## config.mk

```make
export PLATFORM = asap7
export DESIGN_NAME = mult_div_unit
export DESIGN_NICKNAME = d
export VERILOG_FILES = /design/src/rtl/mdu_pkg.sv /design/src/rtl/mdu_datapath.sv /design/src/rtl/mult_div_unit.sv
export SDC_FILE = /design/constraint.sdc
export NUM_CORES = 1
export LEC_CHECK = 0
export ABC_CLOCK_PERIOD_IN_PS = 1170
export CORE_MARGIN = 1
export CORE_UTILIZATION = 38
export CORNER = TC
export CTS_CLUSTER_SIZE = 28
export DETAILED_ROUTE_END_ITERATION = 10
export DONT_BUFFER_PORTS = 1
export SYNTH_ARGS = -nofsm -noshare
export SYNTH_HDL_FRONTEND = slang
export SYNTH_SLANG_ARGS = --single-unit
```

## constraint.sdc

```tcl
# times in ps, capacitances in fF
create_clock -name clk -period 1170 [get_ports clk]
set_input_delay 117 -clock clk [delete_from_list [all_inputs] [get_ports clk]]
set_output_delay 117 -clock clk [all_outputs]
set_load 3 [all_outputs]
```

## src/rtl/mdu_pkg.sv

```systemverilog
// Shared encodings for the iterative multiply/divide unit.
package mdu_pkg;

  typedef enum logic [1:0] {
    OP_MULT  = 2'b00,
    OP_MULTU = 2'b01,
    OP_DIV   = 2'b10,
    OP_DIVU  = 2'b11
  } op_e;

  typedef enum logic [1:0] {
    S_IDLE = 2'b00,
    S_CALC = 2'b01,
    S_FIX  = 2'b10
  } state_e;

  localparam logic [31:0] DIV0_LO = 32'hFFFF_FFFF;

  function automatic logic op_is_div(input logic [1:0] op);
    return op == OP_DIV || op == OP_DIVU;
  endfunction

  function automatic logic op_is_signed(input logic [1:0] op);
    return op == OP_MULT || op == OP_DIV;
  endfunction

endpackage

```

## src/rtl/mdu_datapath.sv

```systemverilog
// Shared 2*WIDTH accumulator with one shift-add (multiply) or restoring
// trial-subtract (divide) step per cycle.
module mdu_datapath
  import mdu_pkg::*;
#(
  parameter int unsigned WIDTH = 32
) (
  input  logic               clk,
  input  logic               rst_n,
  input  logic               load_i,
  input  logic               step_i,
  input  logic               is_div_i,
  input  logic [WIDTH-1:0]   init_lo_i,
  input  logic [WIDTH-1:0]   opnd_i,
  output logic [2*WIDTH-1:0] acc_o
);

  logic [2*WIDTH-1:0] acc_q, acc_d;
  logic [WIDTH-1:0]   opnd_q, opnd_d;
  logic [WIDTH:0]     lhs, res;

  always_comb begin
    acc_d  = acc_q;
    opnd_d = opnd_q;
    // Divide works on the remainder shifted left by one, so it needs an extra top bit.
    lhs    = is_div_i ? {acc_q[2*WIDTH-1:WIDTH], acc_q[WIDTH-1]}
                      : {1'b0, acc_q[2*WIDTH-1:WIDTH]};
    res    = is_div_i ? lhs - {1'b0, opnd_q} : lhs + {1'b0, opnd_q};

    if (load_i) begin
      acc_d  = {{WIDTH{1'b0}}, init_lo_i};
      opnd_d = opnd_i;
    end else if (step_i) begin
      if (is_div_i) begin
        if (res[WIDTH]) begin
          acc_d = {lhs[WIDTH-1:0], acc_q[WIDTH-2:0], 1'b0};
        end else begin
          acc_d = {res[WIDTH-1:0], acc_q[WIDTH-2:0], 1'b1};
        end
      end else if (acc_q[0]) begin
        acc_d = {res, acc_q[WIDTH-1:1]};
      end else begin
        acc_d = {1'b0, acc_q[2*WIDTH-1:1]};
      end
    end
  end

  always_ff @(posedge clk or negedge rst_n) begin
    if (!rst_n) begin
      acc_q  <= '0;
      opnd_q <= '0;
    end else begin
      acc_q  <= acc_d;
      opnd_q <= opnd_d;
    end
  end

  assign acc_o = acc_q;

endmodule

```

## src/rtl/mult_div_unit.sv

```systemverilog
// Iterative MULT/MULTU/DIV/DIVU unit with HI/LO result registers.
// Operands are made unsigned at capture; FIX restores the signs.
module mult_div_unit
  import mdu_pkg::*;
#(
  parameter int unsigned WIDTH = 32,
  parameter int unsigned CNT_W = 6
) (
  input  logic             clk,
  input  logic             rst_n,
  input  logic             start_i,
  input  logic [1:0]       op_i,
  input  logic [WIDTH-1:0] rs_data_i,
  input  logic [WIDTH-1:0] rt_data_i,
  input  logic             hilo_we_i,
  input  logic             hilo_sel_i,
  input  logic [WIDTH-1:0] hilo_wdata_i,
  output logic [WIDTH-1:0] hi_o,
  output logic [WIDTH-1:0] lo_o,
  output logic             busy_o,
  output logic             done_o
);

  state_e             state_q, state_d;
  logic [CNT_W-1:0]   cnt_q, cnt_d;
  logic               neg_quo_q, neg_quo_d;
  logic               neg_rem_q, neg_rem_d;
  logic               is_div_q, is_div_d;
  logic               div0_q, div0_d;
  logic [WIDTH-1:0]   hi_q, hi_d;
  logic [WIDTH-1:0]   lo_q, lo_d;
  logic               done_q, done_d;

  logic               sgn_a, sgn_b;
  logic [WIDTH-1:0]   abs_a, abs_b;
  logic               dp_load, dp_step;
  logic [2*WIDTH-1:0] acc;
  logic [2*WIDTH-1:0] prod_fix;
  logic [WIDTH-1:0]   quo, rem, quo_fix, rem_fix;

  always_comb begin
    sgn_a = op_is_signed(op_i) & rs_data_i[WIDTH-1];
    sgn_b = op_is_signed(op_i) & rt_data_i[WIDTH-1];
    abs_a = sgn_a ? -rs_data_i : rs_data_i;
    abs_b = sgn_b ? -rt_data_i : rt_data_i;
  end

  assign dp_load = (state_q == S_IDLE) && start_i;
  assign dp_step = (state_q == S_CALC);

  mdu_datapath #(
    .WIDTH(WIDTH)
  ) u_datapath (
    .clk      (clk),
    .rst_n    (rst_n),
    .load_i   (dp_load),
    .step_i   (dp_step),
    .is_div_i (is_div_q),
    .init_lo_i(abs_a),
    .opnd_i   (abs_b),
    .acc_o    (acc)
  );

  always_comb begin
    quo      = acc[WIDTH-1:0];
    rem      = acc[2*WIDTH-1:WIDTH];
    prod_fix = neg_quo_q ? -acc : acc;
    quo_fix  = neg_quo_q ? -quo : quo;
    // On divide-by-zero the remainder is |A|; re-signing it gives back raw A.
    rem_fix  = neg_rem_q ? -rem : rem;
  end

  always_comb begin
    state_d   = state_q;
    cnt_d     = cnt_q;
    neg_quo_d = neg_quo_q;
    neg_rem_d = neg_rem_q;
    is_div_d  = is_div_q;
    div0_d    = div0_q;
    hi_d      = hi_q;
    lo_d      = lo_q;
    done_d    = 1'b0;

    unique case (state_q)
      S_IDLE: begin
        if (start_i) begin
          state_d   = S_CALC;
          cnt_d     = '0;
          neg_quo_d = sgn_a ^ sgn_b;
          neg_rem_d = sgn_a;
          is_div_d  = op_is_div(op_i);
          div0_d    = op_is_div(op_i) && (rt_data_i == '0);
        end else if (hilo_we_i) begin
          if (hilo_sel_i) begin
            hi_d = hilo_wdata_i;
          end else begin
            lo_d = hilo_wdata_i;
          end
        end
      end
      S_CALC: begin
        if (cnt_q == CNT_W'(WIDTH - 1)) begin
          state_d = S_FIX;
        end else begin
          cnt_d = cnt_q + CNT_W'(1);
        end
      end
      S_FIX: begin
        state_d = S_IDLE;
        done_d  = 1'b1;
        if (!is_div_q) begin
          hi_d = prod_fix[2*WIDTH-1:WIDTH];
          lo_d = prod_fix[WIDTH-1:0];
        end else if (div0_q) begin
          hi_d = rem_fix;
          lo_d = WIDTH'(DIV0_LO);
        end else begin
          hi_d = rem_fix;
          lo_d = quo_fix;
        end
      end
      default: state_d = S_IDLE;
    endcase
  end

  always_ff @(posedge clk or negedge rst_n) begin
    if (!rst_n) begin
      state_q   <= S_IDLE;
      cnt_q     <= '0;
      neg_quo_q <= 1'b0;
      neg_rem_q <= 1'b0;
      is_div_q  <= 1'b0;
      div0_q    <= 1'b0;
      hi_q      <= '0;
      lo_q      <= '0;
      done_q    <= 1'b0;
    end else begin
      state_q   <= state_d;
      cnt_q     <= cnt_d;
      neg_quo_q <= neg_quo_d;
      neg_rem_q <= neg_rem_d;
      is_div_q  <= is_div_d;
      div0_q    <= div0_d;
      hi_q      <= hi_d;
      lo_q      <= lo_d;
      done_q    <= done_d;
    end
  end

  assign hi_o   = hi_q;
  assign lo_o   = lo_q;
  assign busy_o = (state_q != S_IDLE);
  assign done_o = done_q;

endmodule

```

## asap7_excerpts/config.mk

```make
# Some lines of asap7/config.mk
# A value set with ?= is a default, which the design's own settings replace.
export DONT_USE_CELLS          = *x1p*_ASAP7* *xp*_ASAP7*
export DONT_USE_CELLS          += SDF* ICG*
export IO_PLACER_H             ?= M4
export IO_PLACER_V             ?= M5
export MIN_ROUTING_LAYER       ?= M2
export MIN_CLK_ROUTING_LAYER   ?= M4
export MAX_ROUTING_LAYER       ?= M7
```

## asap7_excerpts/tech.lef

```lef
# Some lines of asap7/lef/asap7_tech_1x_201209.lef
LAYER M2
  TYPE ROUTING ;
  DIRECTION HORIZONTAL ;
  WIDTH 0.018 ;
  PITCH 0.045 0.036 ;
END M2
LAYER M3
  TYPE ROUTING ;
  DIRECTION VERTICAL ;
  PITCH 0.036 ;
  WIDTH 0.018 ;
END M3
LAYER M4
  TYPE ROUTING ;
  DIRECTION HORIZONTAL ;
  PITCH 0.048 ;
  WIDTH 0.024 ;
END M4
LAYER M5
  TYPE ROUTING ;
  DIRECTION VERTICAL ;
  PITCH 0.048 ;
  WIDTH 0.024 ;
END M5
LAYER M6
  TYPE ROUTING ;
  DIRECTION HORIZONTAL ;
  PITCH 0.064 ;
  WIDTH 0.032 ;
END M6
LAYER M7
  TYPE ROUTING ;
  DIRECTION VERTICAL ;
  PITCH 0.064 ;
  WIDTH 0.032 ;
  TYPE ROUTING ;
  DIRECTION VERTICAL ;
END M7
# Some lines of asap7/lef/asap7sc7p5t_28_R_1x_220121a.lef
SITE asap7sc7p5t
  CLASS CORE ;
  SIZE 0.054 BY 0.270 ;
END asap7sc7p5t
```

## asap7_excerpts/setRC.tcl

```tcl
# Some lines of asap7/setRC.tcl
# kohm/um and fF/um, for estimates until the routed wires are extracted.
set_layer_rc -layer M2 -resistance 4.62311E-02 -capacitance 1.84542E-01
set_layer_rc -layer M3 -resistance 3.63251E-02 -capacitance 1.53955E-01
set_layer_rc -layer M4 -resistance 2.03083E-02 -capacitance 1.89434E-01
set_layer_rc -layer M5 -resistance 1.93005E-02 -capacitance 1.71593E-01
set_layer_rc -layer M6 -resistance 1.18619E-02 -capacitance 1.76146E-01
set_layer_rc -layer M7 -resistance 1.25311E-02 -capacitance 1.47030E-01
set_wire_rc -signal -resistance 3.23151E-02 -capacitance 1.73323E-01
set_wire_rc -clock -resistance 5.13971E-02 -capacitance 1.44549E-01
```

## asap7_excerpts/cells.lib

```liberty
/* Excerpt of the cell library that the flow read, with its values unchanged. Cells: for some kinds
   of gate, the type with the most total area after synthesis of run 1. Some cells of the worst
   setup path after synthesis of run 1 are included. Delay tables are given for some arcs of that
   path, cut to the rows and columns near its slews and loads. Where several tables fit an arc's
   edges, the slowest sets its delay; tables that set no delay on this path are left out. The other
   tables are samples, cut to their first index points. Units and nominal conditions, the same in
   each file, are given once. Other cells, attributes and tables are omitted. */
/* asap7/lib/NLDM/asap7sc7p5t_AO_RVT_TT_nldm_211120.lib.gz */
library (asap7sc7p5t_AO_RVT_TT_nldm_211120) {
  delay_model : table_lookup;
  capacitive_load_unit (1,ff);
  leakage_power_unit : "1pW";
  time_unit : "1ps";
  voltage_unit : "1V";
  nom_temperature : 25;
  nom_voltage : 0.7;
  operating_conditions (PVT_0P7V_25C) {
    process : 1;
    temperature : 25;
    voltage : 0.7;
  }
  lu_table_template (delay_template_7x7_x1) {
    variable_1 : input_net_transition;
    variable_2 : total_output_net_capacitance;
  }
  cell (AO211x2_ASAP7_75t_R) {
    area : 0.23328;
    pin (Y) {
      direction : output;
      function : "(A1 * A2) + (B) + (C)";
      timing () {
        related_pin : "A1";
        timing_sense : positive_unate;
        timing_type : combinational;
        cell_fall (delay_template_7x7_x1) {
          index_1 ("20, 40");
          index_2 ("1.44, 2.88, 5.76");
          values ( \
            "27.0099, 30.4631, 36.1736", \
            "30.3337, 33.91, 39.7048" \
          );
        }
      }
    }
    pin (A1) {
      direction : input;
      capacitance : 0.904652;
    }
    pin (A2) {
      direction : input;
      capacitance : 0.85239;
    }
    pin (B) {
      direction : input;
      capacitance : 0.820134;
    }
    pin (C) {
      direction : input;
      capacitance : 0.859869;
    }
  }
  cell (AO21x1_ASAP7_75t_R) {
    area : 0.08748;
    leakage_power () {
      value : 121.333;
    }
    pin (Y) {
      direction : output;
      function : "(A1 * A2) + (B)";
    }
    pin (A1) {
      direction : input;
      capacitance : 0.556025;
    }
    pin (A2) {
      direction : input;
      capacitance : 0.57002;
    }
    pin (B) {
      direction : input;
      capacitance : 0.570737;
    }
  }
}
/* asap7/lib/NLDM/asap7sc7p5t_OA_RVT_TT_nldm_211120.lib.gz */
library (asap7sc7p5t_OA_RVT_TT_nldm_211120) {
  lu_table_template (delay_template_7x7_x1) {
    variable_1 : input_net_transition;
    variable_2 : total_output_net_capacitance;
  }
  cell (OA211x2_ASAP7_75t_R) {
    area : 0.11664;
    pin (Y) {
      direction : output;
      function : "(A1 * B * C) + (A2 * B * C)";
      timing () {
        related_pin : "B";
        timing_sense : positive_unate;
        timing_type : combinational;
        when : "(A1 * A2 * C)";
        cell_fall (delay_template_7x7_x1) {
          index_1 ("10, 20");
          index_2 ("1.44, 2.88");
          values ( \
            "36.8354, 40.8781", \
            "40.1358, 44.159" \
          );
        }
      }
    }
    pin (A1) {
      direction : input;
      capacitance : 0.488092;
    }
    pin (A2) {
      direction : input;
      capacitance : 0.516908;
    }
    pin (B) {
      direction : input;
      capacitance : 0.393812;
    }
    pin (C) {
      direction : input;
      capacitance : 0.404454;
    }
  }
  cell (OA21x2_ASAP7_75t_R) {
    area : 0.10206;
    leakage_power () {
      value : 177.822;
    }
    pin (Y) {
      direction : output;
      function : "(A1 * B) + (A2 * B)";
    }
    pin (A1) {
      direction : input;
      capacitance : 0.554684;
    }
    pin (A2) {
      direction : input;
      capacitance : 0.584891;
    }
    pin (B) {
      direction : input;
      capacitance : 0.572654;
    }
  }
}
/* asap7/lib/NLDM/asap7sc7p5t_SEQ_RVT_TT_nldm_220123.lib */
library (asap7sc7p5t_SEQ_RVT_TT_nldm_220123) {
  lu_table_template (delay_template_7x7) {
    variable_1 : input_net_transition;
    variable_2 : total_output_net_capacitance;
  }
  power_lut_template (passive_power_template_7x1) {
    variable_1 : input_transition_time;
  }
  cell (DFFASRHQNx1_ASAP7_75t_R) {
    area : 0.37908;
    leakage_power () {
      value : 288.555;
    }
    pin (QN) {
      direction : output;
      function : "IQN";
      timing () {
        related_pin : "CLK";
        timing_sense : non_unate;
        timing_type : rising_edge;
        cell_rise (delay_template_7x7) {
          index_1 ("5, 10, 20");
          index_2 ("1.44, 2.88");
          values ( \
            "56.4726, 65.0016", \
            "58.1956, 66.7304", \
            "61.5683, 70.0939" \
          );
        }
      }
    }
    pin (CLK) {
      direction : input;
      capacitance : 0.462899;
      internal_power () {
        when : "(!D * !RESETN * !SETN * !QN)";
        rise_power (passive_power_template_7x1) {
          index_1 ("5, 10");
          values ( \
            "0.267014, 0.264108" \
          );
        }
      }
    }
    pin (D) {
      direction : input;
      capacitance : 0.561679;
    }
    pin (RESETN) {
      direction : input;
      capacitance : 0.73979;
    }
    pin (SETN) {
      direction : input;
      capacitance : 1.07945;
    }
    ff (IQN,IQNN) {
      clear : "!SETN";
      clocked_on : "CLK";
      next_state : "!D";
      preset : "!RESETN";
    }
  }
}
/* asap7/lib/NLDM/asap7sc7p5t_SIMPLE_RVT_TT_nldm_211120.lib.gz */
library (asap7sc7p5t_SIMPLE_RVT_TT_nldm_211120) {
  lu_table_template (delay_template_7x7_x1) {
    variable_1 : input_net_transition;
    variable_2 : total_output_net_capacitance;
  }
  power_lut_template (power_template_7x7_x1) {
    variable_1 : input_transition_time;
    variable_2 : total_output_net_capacitance;
  }
  cell (NAND2x1_ASAP7_75t_R) {
    area : 0.08748;
    leakage_power () {
      value : 91.2355;
    }
    pin (Y) {
      direction : output;
      function : "(!A) + (!B)";
    }
    pin (A) {
      direction : input;
      capacitance : 0.990183;
    }
    pin (B) {
      direction : input;
      capacitance : 0.990331;
    }
  }
  cell (OR3x1_ASAP7_75t_R) {
    area : 0.08748;
    pin (Y) {
      direction : output;
      function : "(A) + (B) + (C)";
      timing () {
        related_pin : "B";
        timing_sense : positive_unate;
        timing_type : combinational;
        cell_fall (delay_template_7x7_x1) {
          index_1 ("10, 20, 40");
          index_2 ("0.72, 1.44");
          values ( \
            "28.5706, 32.1562", \
            "30.9661, 34.5532", \
            "35.4464, 39.0772" \
          );
        }
      }
    }
    pin (A) {
      direction : input;
      capacitance : 0.591509;
    }
    pin (B) {
      direction : input;
      capacitance : 0.553062;
    }
    pin (C) {
      direction : input;
      capacitance : 0.553348;
    }
  }
  cell (XNOR2x2_ASAP7_75t_R) {
    area : 0.16038;
    leakage_power () {
      value : 236.537;
    }
    pin (Y) {
      direction : output;
      function : "(A * B) + (!A * !B)";
      internal_power () {
        related_pin : "B";
        when : "!A";
        rise_power (power_template_7x7_x1) {
          index_1 ("5, 10, 20");
          index_2 ("1.44, 2.88, 5.76");
          values ( \
            "0.489691, 0.497529, 0.505231", \
            "0.485732, 0.493245, 0.500665", \
            "0.479902, 0.487415, 0.495257" \
          );
        }
      }
    }
    pin (A) {
      direction : input;
      capacitance : 0.972655;
    }
    pin (B) {
      direction : input;
      capacitance : 0.940348;
    }
  }
  cell (XOR2x2_ASAP7_75t_R) {
    area : 0.16038;
    pin (Y) {
      direction : output;
      function : "(A * !B) + (!A * B)";
      timing () {
        related_pin : "B";
        timing_sense : negative_unate;
        timing_type : combinational;
        when : "A";
        cell_fall (delay_template_7x7_x1) {
          index_1 ("10, 20, 40");
          index_2 ("1.44, 2.88, 5.76, 11.52");
          values ( \
            "27.749, 30.7431, 35.9129, 45.5194", \
            "29.9044, 32.8951, 38.0709, 47.6777", \
            "33.2331, 36.2239, 41.3969, 50.9999" \
          );
        }
      }
    }
    pin (A) {
      direction : input;
      capacitance : 0.920837;
    }
    pin (B) {
      direction : input;
      capacitance : 0.972031;
    }
  }
}
```

**Use of the excerpt's cells after synthesis of run 1**

Instances and area:

| cell | count | area of all instances (um^2) |
|---|---|---|
| DFFASRHQNx1 | 173 | 65.581 |
| XNOR2x2 | 135 | 21.651 |
| AO21x1 | 231 | 20.208 |
| OA21x2 | 151 | 15.411 |
| NAND2x1 | 139 | 12.160 |
| XOR2x2 | 58 | 9.302 |
| OA211x2 | 54 | 6.299 |
| OR3x1 | 65 | 5.686 |
| AO211x2 | 9 | 2.100 |
| types not in the excerpt (29) | 1,022 | 96.418 |
| all cells | 2,037 | 254.815 |

**Slew, load and delay along the worst setup path after synthesis of run 1**

Ideal clock, no wire load.

- Kind: register to register
- Launch clock arrival: 0.0 ps

Arcs:

| cell | pins | transitions | input transition (ps) | output load (fF) | arc delay (ps) | output arrival (ps) |
|---|---|---|---|---|---|---|
| DFFASRHQNx1 | CLK -> QN | rise -> rise | 0.0 | 2.75 | 62.5 | 62.5 |
| BUFx2 | A -> Y | rise -> rise | 38.1 | 7.17 | 39.4 | 101.9 |
| BUFx2 | A -> Y | rise -> rise | 35.4 | 7.25 | 38.8 | 140.7 |
| BUFx2 | A -> Y | rise -> rise | 35.7 | 7.16 | 38.7 | 179.5 |
| BUFx2 | A -> Y | rise -> rise | 35.3 | 5.87 | 36.0 | 215.5 |
| BUFx2 | A -> Y | rise -> rise | 29.8 | 5.62 | 34.0 | 249.5 |
| BUFx2 | A -> Y | rise -> rise | 28.6 | 6.04 | 34.5 | 284.0 |
| BUFx2 | A -> Y | rise -> rise | 30.3 | 5.29 | 33.4 | 317.4 |
| AND2x2 | B -> Y | rise -> rise | 27.2 | 0.94 | 24.7 | 342.1 |
| XNOR2x2 | B -> Y | rise -> fall | 10.1 | 2.00 | 37.0 | 379.1 |
| FAx1 | B -> CON | fall -> rise | 13.9 | 1.88 | 32.6 | 411.7 |
| AO31x2 | B -> Y | rise -> rise | 53.2 | 2.26 | 39.7 | 451.5 |
| AO211x2 | A2 -> Y | rise -> rise | 18.1 | 0.55 | 27.2 | 478.7 |
| AND4x1 | C -> Y | rise -> rise | 9.6 | 1.66 | 35.3 | 514.0 |
| OAI21x1 | A1 -> Y | rise -> fall | 22.7 | 4.08 | 21.5 | 535.6 |
| AO211x2 | A1 -> Y | fall -> fall | 30.6 | 1.02 | 27.7 | 563.3 |
| AND2x2 | A -> Y | fall -> fall | 9.4 | 1.90 | 22.6 | 585.8 |
| AOI221x1 | B1 -> Y | fall -> rise | 11.5 | 0.97 | 16.3 | 602.1 |
| XOR2x2 | B -> Y | rise -> fall | 22.8 | 3.16 | 33.9 | 636.0 |
| BUFx2 | A -> Y | fall -> fall | 17.8 | 8.18 | 35.3 | 671.3 |
| OR3x1 | B -> Y | fall -> fall | 31.6 | 0.39 | 31.9 | 703.2 |
| OA211x2 | B -> Y | fall -> fall | 10.1 | 0.95 | 35.5 | 738.7 |
| OAI21x1 | A2 -> Y | fall -> rise | 13.9 | 0.56 | 12.0 | 750.7 |

- Arrival: 750.7 ps
- Required time: 1,141.8 ps
- Path slack: 391.1 ps

==> impl_results.md, run 1 <==
- Setup Crit Path Kind: reg -> reg
- Starting Density: between 30% and 40%
- Mapped Cells: ~2000
- Relative slew margins: -2.19%
- CP Capture Type: register
- Leak: 210 nW
- FF-to-FF setup slack: roughly 330 ps
- Vias per std cell: ~8.5
- Placed insts: between 2000 and 2500
- Combinational Power Share: 55.4%
- CTS buffer count: 17
- Status: finished with violations
- Buf/Inv on CP: 0
- Clock buffer depth: 2
- Syn Area/Cell: 0.125 um2
- Fin. Hold Viols: 0
- Final #Nets: 2187
- Net Switching: ~0.00045 W
- Hpwl dp: just under 5000 um
- Most frequent cells in the layout: 231 x AO21x1, 173 x DFFASRHQNx1, 173 x TIEHIx1
- Warnings from Yosys: 1
- Clk slew on worst S/H paths: roughly 16 ps
- Total Routing Usage GR: under 10%
- Largest net degree at the start of global routing: 174
- Seq cells post-synth: 173
- CTS tree: done
- Peak VDD IR: 1.87 mV
- Tcrit/Tclk final: 71.5%
- Violated checks: max-slew violations
- WP data arrival: 909 ps
- Global-route wire length before repair: 9700 um
- Slew of the pin with the lowest slew margin: 327 ps
- Fmax: 1200 MHz
- CP max FO: 41
- Mapped cell area: 255 um2
- TNS Setup: 0 ps
- Delay-heaviest family, CP: simple AND/OR/NAND/NOR gates
- Core ar.: 663 um2
- Count of cell types in the netlist: 38
- Worst setup path endpoint: u_datapath.acc_o[40]
- Die ar.: 778 um2
- Post-CTS Resized: 0
- Final wirelength: 6530 um
- Finished Layout Cells: 2334
- Worst path depth: 13
- Share of cells above drive strength 1: 33.2%
- Int Pwr: 0.000653 W
- Htree depth: 4
- Final setup fails: 0
- Area grow syn2layout: 4.92%
- Max Cap Viol: 0
- Pwr per Cell Area: around 4000 nW/um2
- Commonest non-fill, non-tap cell in the layout: AO21x1
- Placer Congestion: 0.578
- Drt first pass iters: 6
- Cell mode on critical path: AND4x1
- Die width: 27.9 um
- Worst setup path start: u_datapath.opnd_q[0]
- Clock share of power: 17.5%
- Slowest stage delay, CP: 117 ps
- Clock Latency Late Sink: 84 ps
- Clock Sink Count: 173
- Worst r2r dst: u_datapath.acc_o[40]
- Critical-path cell list: AND4x1 > AND5x1 > AOI211x1 > OR2x2 > XNOR2x2 > AND4x1 > AND2x2 > AND3x1 > AOI221x1 > XOR2x2 > NOR2x1 > AO221x1 > AO32x1
- Final ANT Viol Nets: 0
- Setup bufs post-CTS: 0
- Port Buffer Count: 0
- Tmin final: between 800 and 900 ps
- Reg power frac: between 20% and 30%
- CTS Hold Buffers Added: 0
- # IOs: 169
- Root Driver: BUFx8
- Crit path required time: between 1000 and 1500 ps
- Pre-CTS setup slack: 353 ps
- Antenna Cells: 0
- GRT overflow: 0
- Hold WC Path Type: in -> async
- Site Rows: 95
- RSZ-0062 raised after global routing: no
- DRC Markers: 0
- Reg-to-Reg Start: u_datapath.opnd_q[0]
- Reg2reg path depth: 13
- Fin Clk Skew: 7.69 ps
- Final worst slack: 334 ps
- Sw frac: 40.7%
- Vias in the first global route: around 17000
- Startpoint type of the worst setup path: register
- Die Height: 27.9 um
- Sequential fraction of the synthesis area: 25.7%
- DRT iter0 DRCs: 487
- Max Slew Vio Count: 18
- Wire per inst: 2.80 um
- Worst path slowest cell: AND4x1
- Routed vias: 19759
- Fill count: approximately 3400
-- synth_stat cells --
cell type      n  area [um2]
INVx1        139        6.08
AO21x1       231        20.2
NAND3x1       10        1.60
XNOR2x2      135        21.7
AND3x1        90        7.87
OA22x2        27        3.94
OR2x2         43        3.76
AO222x2        5       0.875
MAJx2         21        2.76
AOI211x1      12        2.10
AO22x1         6       0.787
OAI22x1        3       0.437
AO31x2         6        1.40
AND4x1        61        6.23
AO32x1        41        4.78
AND5x1        29        3.38
OR3x1         65        5.69
NAND2x1      139        12.2
DFFASRHQNx1  173        65.6
NOR2x1        84        7.35
OAI21x1       30        3.50
XOR2x2        58        9.30
TIEHIx1        1      0.0437
AO221x1       19        2.77
OR4x1         16        1.63
AO211x2        9        2.10
OA21x2       151        15.4
AOI221x1       2       0.408
BUFx2        159        11.6
OA31x2         9        1.97
AOI21x1       67        7.81
OA221x2        2       0.467
OR5x1          6       0.700
OA211x2       54        6.30
FAx1           1       0.204
NOR3x1         3       0.481
AOI22x1        2       0.292
AND2x2       128        11.2
-- final cells by class --
class | instances | area, um2 | share of cell area [%]
clock buffer | 20 | 5.63 | 2.11
clock inverter | 12 | 2.30 | 0.862
inverter | 139 | 6.12 | 2.29
multi-input combinational | 1565 | 172 | 64.2
sequential | 173 | 65.6 | 24.5
tap | 238 | 6.94 | 2.60
tie | 173 | 7.57 | 2.83
timing repair buffer | 14 | 1.69 | 0.633
-- power groups by stage --
stage	clock network, W	registers [W]	logic, W
3_5_place_dp	0	0.000298	0.000602
4_1_cts	0.000195	0.000295	0.000603
3_3_place_gp	0	0.000297	0.000598
2_1_floorplan	0	0.000242	0.000594
5_1_grt	0.000201	0.000302	0.000634
6_report	0.000193	0.000298	0.000610
-- metrics by stage --
stage	total power, W	utilization, %	hold WS [ps]	area [um2]
3_3_place_gp	0.000895	39.0	58.1	259
2_1_floorplan	0.000836	-	56.0	262
5_1_grt	0.00114	40.3	2.99	267
3_5_place_dp	0.000900	39.0	58.2	259
4_1_cts	0.00109	40.2	8.35	267
6_report	0.00110	40.3	7.21	267
-- sequential cells by signal, summed over array words and instances, names as in the netlist --
register and count:
hi_o 32, u_datapath.opnd_q 32, state_q 2, u_datapath.acc_o 64
neg_quo_q 1, div0_q 1, lo_o 32, is_div_q 1
cnt_q 6, neg_rem_q 1, done_o 1
-- per-layer routing --
| metal | vias to the layer above | global-route usage, % | wire length [um] |
|---|---|---|---|
| M1 | 7135 | - | - |
| M2 | 11051 | 25.8 | 2690 |
| M3 | 1422 | 17.9 | 2920 |
| M4 | 151 | 2.57 | 696 |
| M5 | 0 | 2.63 | 222 |
| M6 | 0 | 0 | 0 |
| M7 | - | 0 | 0 |
-- worst min-delay path by stage --
stage | start | end | slack, ps | cells after the start
global route | rst_n | done_o | 3 | 0
CTS | rst_n | lo_o[11] | 8 | 0
floorplan | hi_o[0] | hi_o[0] | 56 | 1
global placement | hi_o[30] | hi_o[30] | 58 | 1
detailed placement | hi_o[30] | hi_o[30] | 58 | 1
finish | rst_n | lo_o[11] | 7 | 0
-- cell families after synthesis --
| group | Yosys count | synth area share [%] |
|---|---|---|
| xor+xnor | 193 | 12.1 |
| flops | 173 | 25.7 |
| compound gates | 676 | 29.7 |
| simple gates | 674 | 24.4 |
| buf+inv | 298 | 6.93 |
| other cells | 1 | 0.0172 |
| fa+ha+maj | 22 | 1.16 |
No activity file was read; power rests on OpenSTA's default activity.
==> run 2, diff against run 1 <==
--- a/config.mk
+++ b/config.mk
@@ -5,7 +5,8 @@
 export SDC_FILE = /design/constraint.sdc
 export NUM_CORES = 1
 export LEC_CHECK = 0
-export ABC_CLOCK_PERIOD_IN_PS = 1170
+export ABC_AREA = 1
+export ABC_CLOCK_PERIOD_IN_PS = 730
 export CORE_MARGIN = 1
 export CORE_UTILIZATION = 38
 export CORNER = TC
==> constraint.sdc (replaced) <==
# times in ps, capacitances in fF
create_clock -name clk -period 730 [get_ports clk]
set_input_delay 73 -clock clk [delete_from_list [all_inputs] [get_ports clk]]
set_output_delay 73 -clock clk [all_outputs]
set_load 3 [all_outputs]
==> impl_results.md, run 2 <==
- Status: complete, no violations
- Reg2reg path depth: 22 (+9)
- # IOs: 169 (unchanged)
- Die ar.: 865 um2 (+11%)
- Critical-path cell list: BUFx10 > BUFx10 > NAND2x1 > OAI21x1 > INVx1 > NAND2x1 > NAND2x1 > NOR2x1 > OAI21x1 > INVx1 > NAND3x1 > AOI21x1 > OAI21x1 > NAND2x1 > INVx1 > NOR2x1 > OAI21x1 > NAND2x2 > BUFx6f > NAND2x2 > AOI21x1 > OAI21x1
- Tmin final: 681 ps (-155 ps)
- Reg-to-Reg Start: is_div_q
- Setup Crit Path Kind: reg -> reg
- TNS Setup: 0 ps (unchanged)
- Fmax: 1470 MHz (+23%)
- Multi-input logic area: 192 um2 (+12%)
- WL M2: 3120 um (+16%)
- Worst r2r dst: u_datapath.acc_o[54]
- WL M4: 840 um (+21%)
- Final wirelength: 7310 um (+12%)
- Final #Nets: 2702 (+24%)
- Max Slew Vio Count: 0 (-18)
- Largest register FFs: 64 (unchanged)
- CTS buffer count: 17 (unchanged)
- Routed wl M3: 3220 um (+10%)
- FF/Latch Area: 65.6 um2 (unchanged)
- Relative slew margins: 22.3% (+24 points)
- DRC Markers: 0 (unchanged)
- DRT iter0 DRCs: 465 (-4.5%)
- RSZ-0062 raised after global routing: no
- WP data arrival: 739 ps (-170 ps)
- Global-route wire length before repair: 11100 um (+14%)
- Slowest stage delay, CP: 71 ps (-45 ps)
- Starting Density: 38.3% (-0.14 points)
- Clk slew on worst S/H paths: 17 ps (about the same)
- Root Driver: BUFx8
- Placer Congestion: 0.599 (+3.6%)
- FF-to-FF setup slack: 49 ps (-285 ps)
- Setup bufs post-CTS: 0 (unchanged)
- Share of cells above drive strength 1: 18.8% (-14 points)
- Worst path slowest cell: DFFASRHQNx1
- Die width: 29.4 um (+5.5%)
- Mapped Cells: 2507 (+23%)
- Ranking of synthesized cells by area: DFFASRHQNx1 23%, NAND2x1 9.1%, AO21x1 8.6%
- Most frequent cells in the layout: 357 x INVx1, 298 x NAND2x1, 281 x AO21x1
- Max Cap Viol: 0 (unchanged)
- Hold WC Path Type: in -> async
- Largest net degree at the start of global routing: 174 (unchanged)
- Antenna Cells: 0 (unchanged)
- Port Buffer Count: 0 (unchanged)
- Htree depth: 4 (unchanged)
- Count of cell types in the netlist: 47 (+24%)
- Routed vias: 21881 (+11%)
- Wire per inst: 2.55 um (-8.7%)
- GRT overflow: 0 (unchanged)
- Synth Flop Type: DFFASRHQNx1
- Worst setup path start: is_div_q
- Fin Clk Skew: 10.4 ps (+2.69 ps)
- Tcrit/Tclk final: 93.3% (+22 points)
- Synth top cells by count: 363 x INVx1, 298 x NAND2x1, 282 x AO21x1, 218 x NOR2x1, 205 x AOI21x1
- Mapped cell area: 286 um2 (+12%)
- Cell mode on critical path: OAI21x1
- Startpoint type of the worst setup path: register
- CP max FO: 51 (+24%)
- Yosys top cell by area: DFFASRHQNx1
- Final ANT Viol Nets: 0 (unchanged)
- Die Height: 29.4 um (+5.5%)
- Syn Area/Cell: 0.114 um2 (-8.9%)
- Commonest non-fill, non-tap cell in the layout: INVx1
- Core ar.: 747 um2 (+13%)
- Warnings from Yosys: 1 (unchanged)
- Hpwl dp: 5810 um (+20%)
- Top cell type's share of synthesized area: 23.0% (-2.8 points)
- Clock Latency Late Sink: 86 ps (+2 ps)
- Fill count: 3828 (+13%)
- Total Routing Usage GR: 10.1% (+0.19 points)
- CP Capture Type: register
- Asr flop ratio synth: 100% (unchanged)
- CTS Hold Buffers Added: 21 (+21)
- Sequential fraction of the synthesis area: 23.0% (-2.8 points)
- Drt first pass iters: 4 (-2)
- CTS tree: done
- Clock Sink Count: 173 (unchanged)
- Area grow syn2layout: 5.97%
- Vias in the first global route: 19244 (+14%)
- Seq cells post-synth: 173 (unchanged)
- Top-count cell post-synth: INVx1
- Vias per std cell: 7.64 (-9.8%)
- Crit path required time: 788 ps (-455 ps)
- Fin. Hold Viols: 0 (unchanged)
- Final setup fails: 0 (unchanged)
- Clock buffer depth: 2 (unchanged)
- Slew of the pin with the lowest slew margin: 249 ps (-78.3 ps)
- Site Rows: 101 (+6.3%)
## run 2: cell types whose count changed after synthesis, sizes merged, moves of 39 or more
| cell | delta |
|---|---|
| AO21 | +53 |
| AOI21 | +138 |
| AOI22 | +52 |
| INV | +228 |
| NAND2 | +198 |
| NOR2 | +145 |
| OA211 | -51 |
| OAI21 | +143 |
| OR3 | -39 |
| XNOR2 | -108 |
## run 2: worst max path at each step
stage	endpoint	slack [ps]
floorplan	u_datapath.acc_o[44]	162
global placement	u_datapath.acc_o[53]	78
detailed placement	u_datapath.acc_o[54]	73
CTS	u_datapath.acc_o[54]	61
global route	u_datapath.acc_o[46]	22
finish	u_datapath.acc_o[54]	49
## run 2: logic make-up after synthesis
logic type	after synthesis	synth area share [%]
and+or+nand+nor	838	28.0
xor gates and xnor gates	110	6.19
other	1	0.0153
DFF	173	23.0
buffers and inverters	508	9.67
AOI/OAI and AO/OA	874	33.0
adders and majority gates	3	0.163
## run 2: critical path: cells and delay by family (launching register included)
kind / cells / cell delay (ps)
compound gates: 7 / 144
simple gates: 9 / 208
flops: 1 / 71
buf+inv: 6 / 199
## run 2: through the flow
step                hold WS, ps  instances  setup slack, ps  area, um2  utilization (%)
finish                     4.19       2864             48.9        303             40.5
global route             0.0237       2864             21.9        303             40.5
CTS                       0.574       2861             61.1        302             40.4
detailed placement         58.4       2808             73.3        291             39.0
global placement           58.3       2808             77.9        291             39.0
floorplan                  51.8       2679              162        293                -
## run 2: area by class of cell
cell class                      instances  share of cell area, %
Multi-Input combinational cell       1825                   63.6
Sequential cell                       173                   21.7
Inverter                              367                   5.36
Tie cell                              173                   2.50
Tap cell                              253                   2.44
Clock buffer                           17                   1.75
Timing Repair Buffer                   41                   1.52
Clock inverter                         15                   1.20
## run 2: per-layer routing
metal,track usage (%),part of all wire (%)
M2,26.8,43
M4,3.08,11
M6,0,0
M5,1.97,1.9
M3,18.0,44
M7,0,0
Power of run 2 is not shown: default switching activity piles up to over one toggle a cycle in this logic, so the estimate is an artifact.
==> run 3, diff against run 2 <==
--- a/config.mk
+++ b/config.mk
@@ -13,6 +13,7 @@
 export CTS_CLUSTER_SIZE = 28
 export DETAILED_ROUTE_END_ITERATION = 10
 export DONT_BUFFER_PORTS = 1
+export RECOVER_POWER = 50
 export SYNTH_ARGS = -nofsm -noshare
 export SYNTH_HDL_FRONTEND = slang
 export SYNTH_SLANG_ARGS = --single-unit
==> impl_results.md, run 3 (synthesis results as in run 2) <==
- Fmax: 1460 MHz (-0.29%)
- CP max FO: 51 (unchanged)
- Max Slew Vio Count: 45 (+45)
- Setup Crit Path Kind: reg -> reg
- Commonest non-fill, non-tap cell in the layout: INVx1
- Final #Nets: 2702 (unchanged)
- WL M4: 842 um (+0.24%)
- GRT overflow: 0 (unchanged)
- Status: finished with violations
- DRC Markers: 0 (unchanged)
- Final setup fails: 0 (unchanged)
- Max Cap Viol: 0 (unchanged)
- Routed wl M3: 3220 um (about the same)
- Crit path required time: 788 ps (about the same)
- Die ar.: 865 um2 (unchanged)
- Relative slew margins: -9.26% (-32 points)
- Total Routing Usage GR: 10.1% (unchanged)
- Htree depth: 4 (unchanged)
- Vias in the first global route: 19244 (unchanged)
- CTS tree: done
- Clock buffer depth: 2 (unchanged)
- Vias per std cell: 7.64 (about the same)
- Violated checks: max-slew violations
- Wire per inst: 2.56 um (about the same)
- WL M2: 3120 um (+0.13%)
- Clock Sink Count: 173 (unchanged)
- Fill count: 3832 (+0.10%)
- Die width: 29.4 um (unchanged)
- Clock Latency Late Sink: 86 ps (about the same)
- Hold WC Path Type: in -> reg
- # IOs: 169 (unchanged)
- Fin. Hold Viols: 0 (unchanged)
- RSZ-0062 raised after global routing: no
- Area after DPL: 291 um2 (unchanged)
- Clk slew on worst S/H paths: 16 ps (about the same)
- Largest register FFs: 64 (unchanged)
- Slew of the pin with the lowest slew margin: 350 ps (+101 ps)
- Tmin final: 683 ps (+1.95 ps)
- Core ar.: 747 um2 (unchanged)
- Routed vias: 21867 (-0.064%)
- Placer Congestion: 0.599 (unchanged)
- WP data arrival: 741 ps (+2 ps)
- Root Driver: BUFx8
- Startpoint type of the worst setup path: register
- TNS Setup: 0 ps (unchanged)
- Site Rows: 101 (unchanged)
- Global-route wire length before repair: 11100 um (unchanged)
- CP Capture Type: register
- Tcrit/Tclk final: 93.6% (+0.27 points)
- Area grow syn2layout: 5.68%
- Post-route cell area: 302 um2 (-0.27%)
- Hpwl dp: 5810 um (unchanged)
- Setup bufs post-CTS: 0 (unchanged)
- Placed insts: 2808 (unchanged)
- Largest net degree at the start of global routing: 174 (unchanged)
- Fin Clk Skew: 10.7 ps (+0.319 ps)
- Drt first pass iters: 4 (unchanged)
- Final ANT Viol Nets: 0 (unchanged)
- Port Buffer Count: 0 (unchanged)
- Finished Layout Cells: 2864 (unchanged)
- Die Height: 29.4 um (unchanged)
- Final wirelength: 7320 um (about the same)
- DRT iter0 DRCs: 481 (+3.4%)
- Antenna Cells: 0 (unchanged)
- Share of cells above drive strength 1: 18.8% (unchanged)
- Starting Density: 38.3% (unchanged)
- CTS Hold Buffers Added: 21 (unchanged)
- CTS buffer count: 17 (unchanged)
- Most frequent cells in the layout: 357 x INVx1, 298 x NAND2x1, 281 x AO21x1
==> run 3: changes by cell type in the layout (fill, tap and decap cells not counted) <==
cell	before	now
BUFx2	21	24
BUFx8	2	1
BUFx24	2	0
==> run 3: metal layers <==
metal,vias to the layer above,global-route usage (%),part of all wire (%)
M7,-,0,0
M6,0,0,0
M5,0,1.97,1.9
M4,95,3.08,12
M3,1358,18.0,44
M2,12196,26.8,43
M1,8218,-,-
==> run 3: worst paths after layout <==
path	to	slack (ps)	cells past startpoint	from
max	u_datapath.acc_o[54]	47	20	is_div_q
min	u_datapath.acc_o[29]	5	3	rs_data_i[29]
max reg2reg	u_datapath.acc_o[54]	47	20	is_div_q
min reg2reg	hi_o[3]	59	1	hi_o[3]
max in group asynchronous	u_datapath.opnd_q[17]	290	4	rst_n
min in group asynchronous	lo_o[14]	41	2	rst_n
==> run 3: layout make-up <==
class	count	area, um2	area share, %
Clock buffer	17	5.31	1.76
Clock inverter	15	3.65	1.21
Inverter	367	16.2	5.37
Multi-Input combinational cell	1825	192	63.7
Sequential cell	173	65.6	21.7
Tap cell	253	7.38	2.44
Tie cell	173	7.57	2.51
Timing Repair Buffer	41	3.76	1.25
==> run 3: stage by stage <==
stage,hold slack [ps],worst slack (ps),utilization (%)
final,4.94,46.9,40.4
after global routing,0.0237,21.9,40.4
after CTS,0.574,61.1,40.4
after detailed placement,58.4,73.3,39.0
after global placement,58.3,77.9,39.0
after floorplan,51.8,162,-
==> run 3: critical path: stages, from the launching register on <==
cell         delay, ps
DFFASRHQNx1         71
BUFx10              47
BUFx6f              56
AND2x2              39
AO21x1              37
NOR2x1              23
INVx1               18
NAND2x1             18
INVx1               21
NAND2x1             27
NOR2x1              18
OAI21x1             17
NAND2x1             18
INVx1               13
NOR2x1              18
OAI21x1             29
NAND2x2             53
BUFx6f              47
NAND2x2             16
AOI21x1             14
OAI21x1             14
Power of run 3 is left out for the same reason.
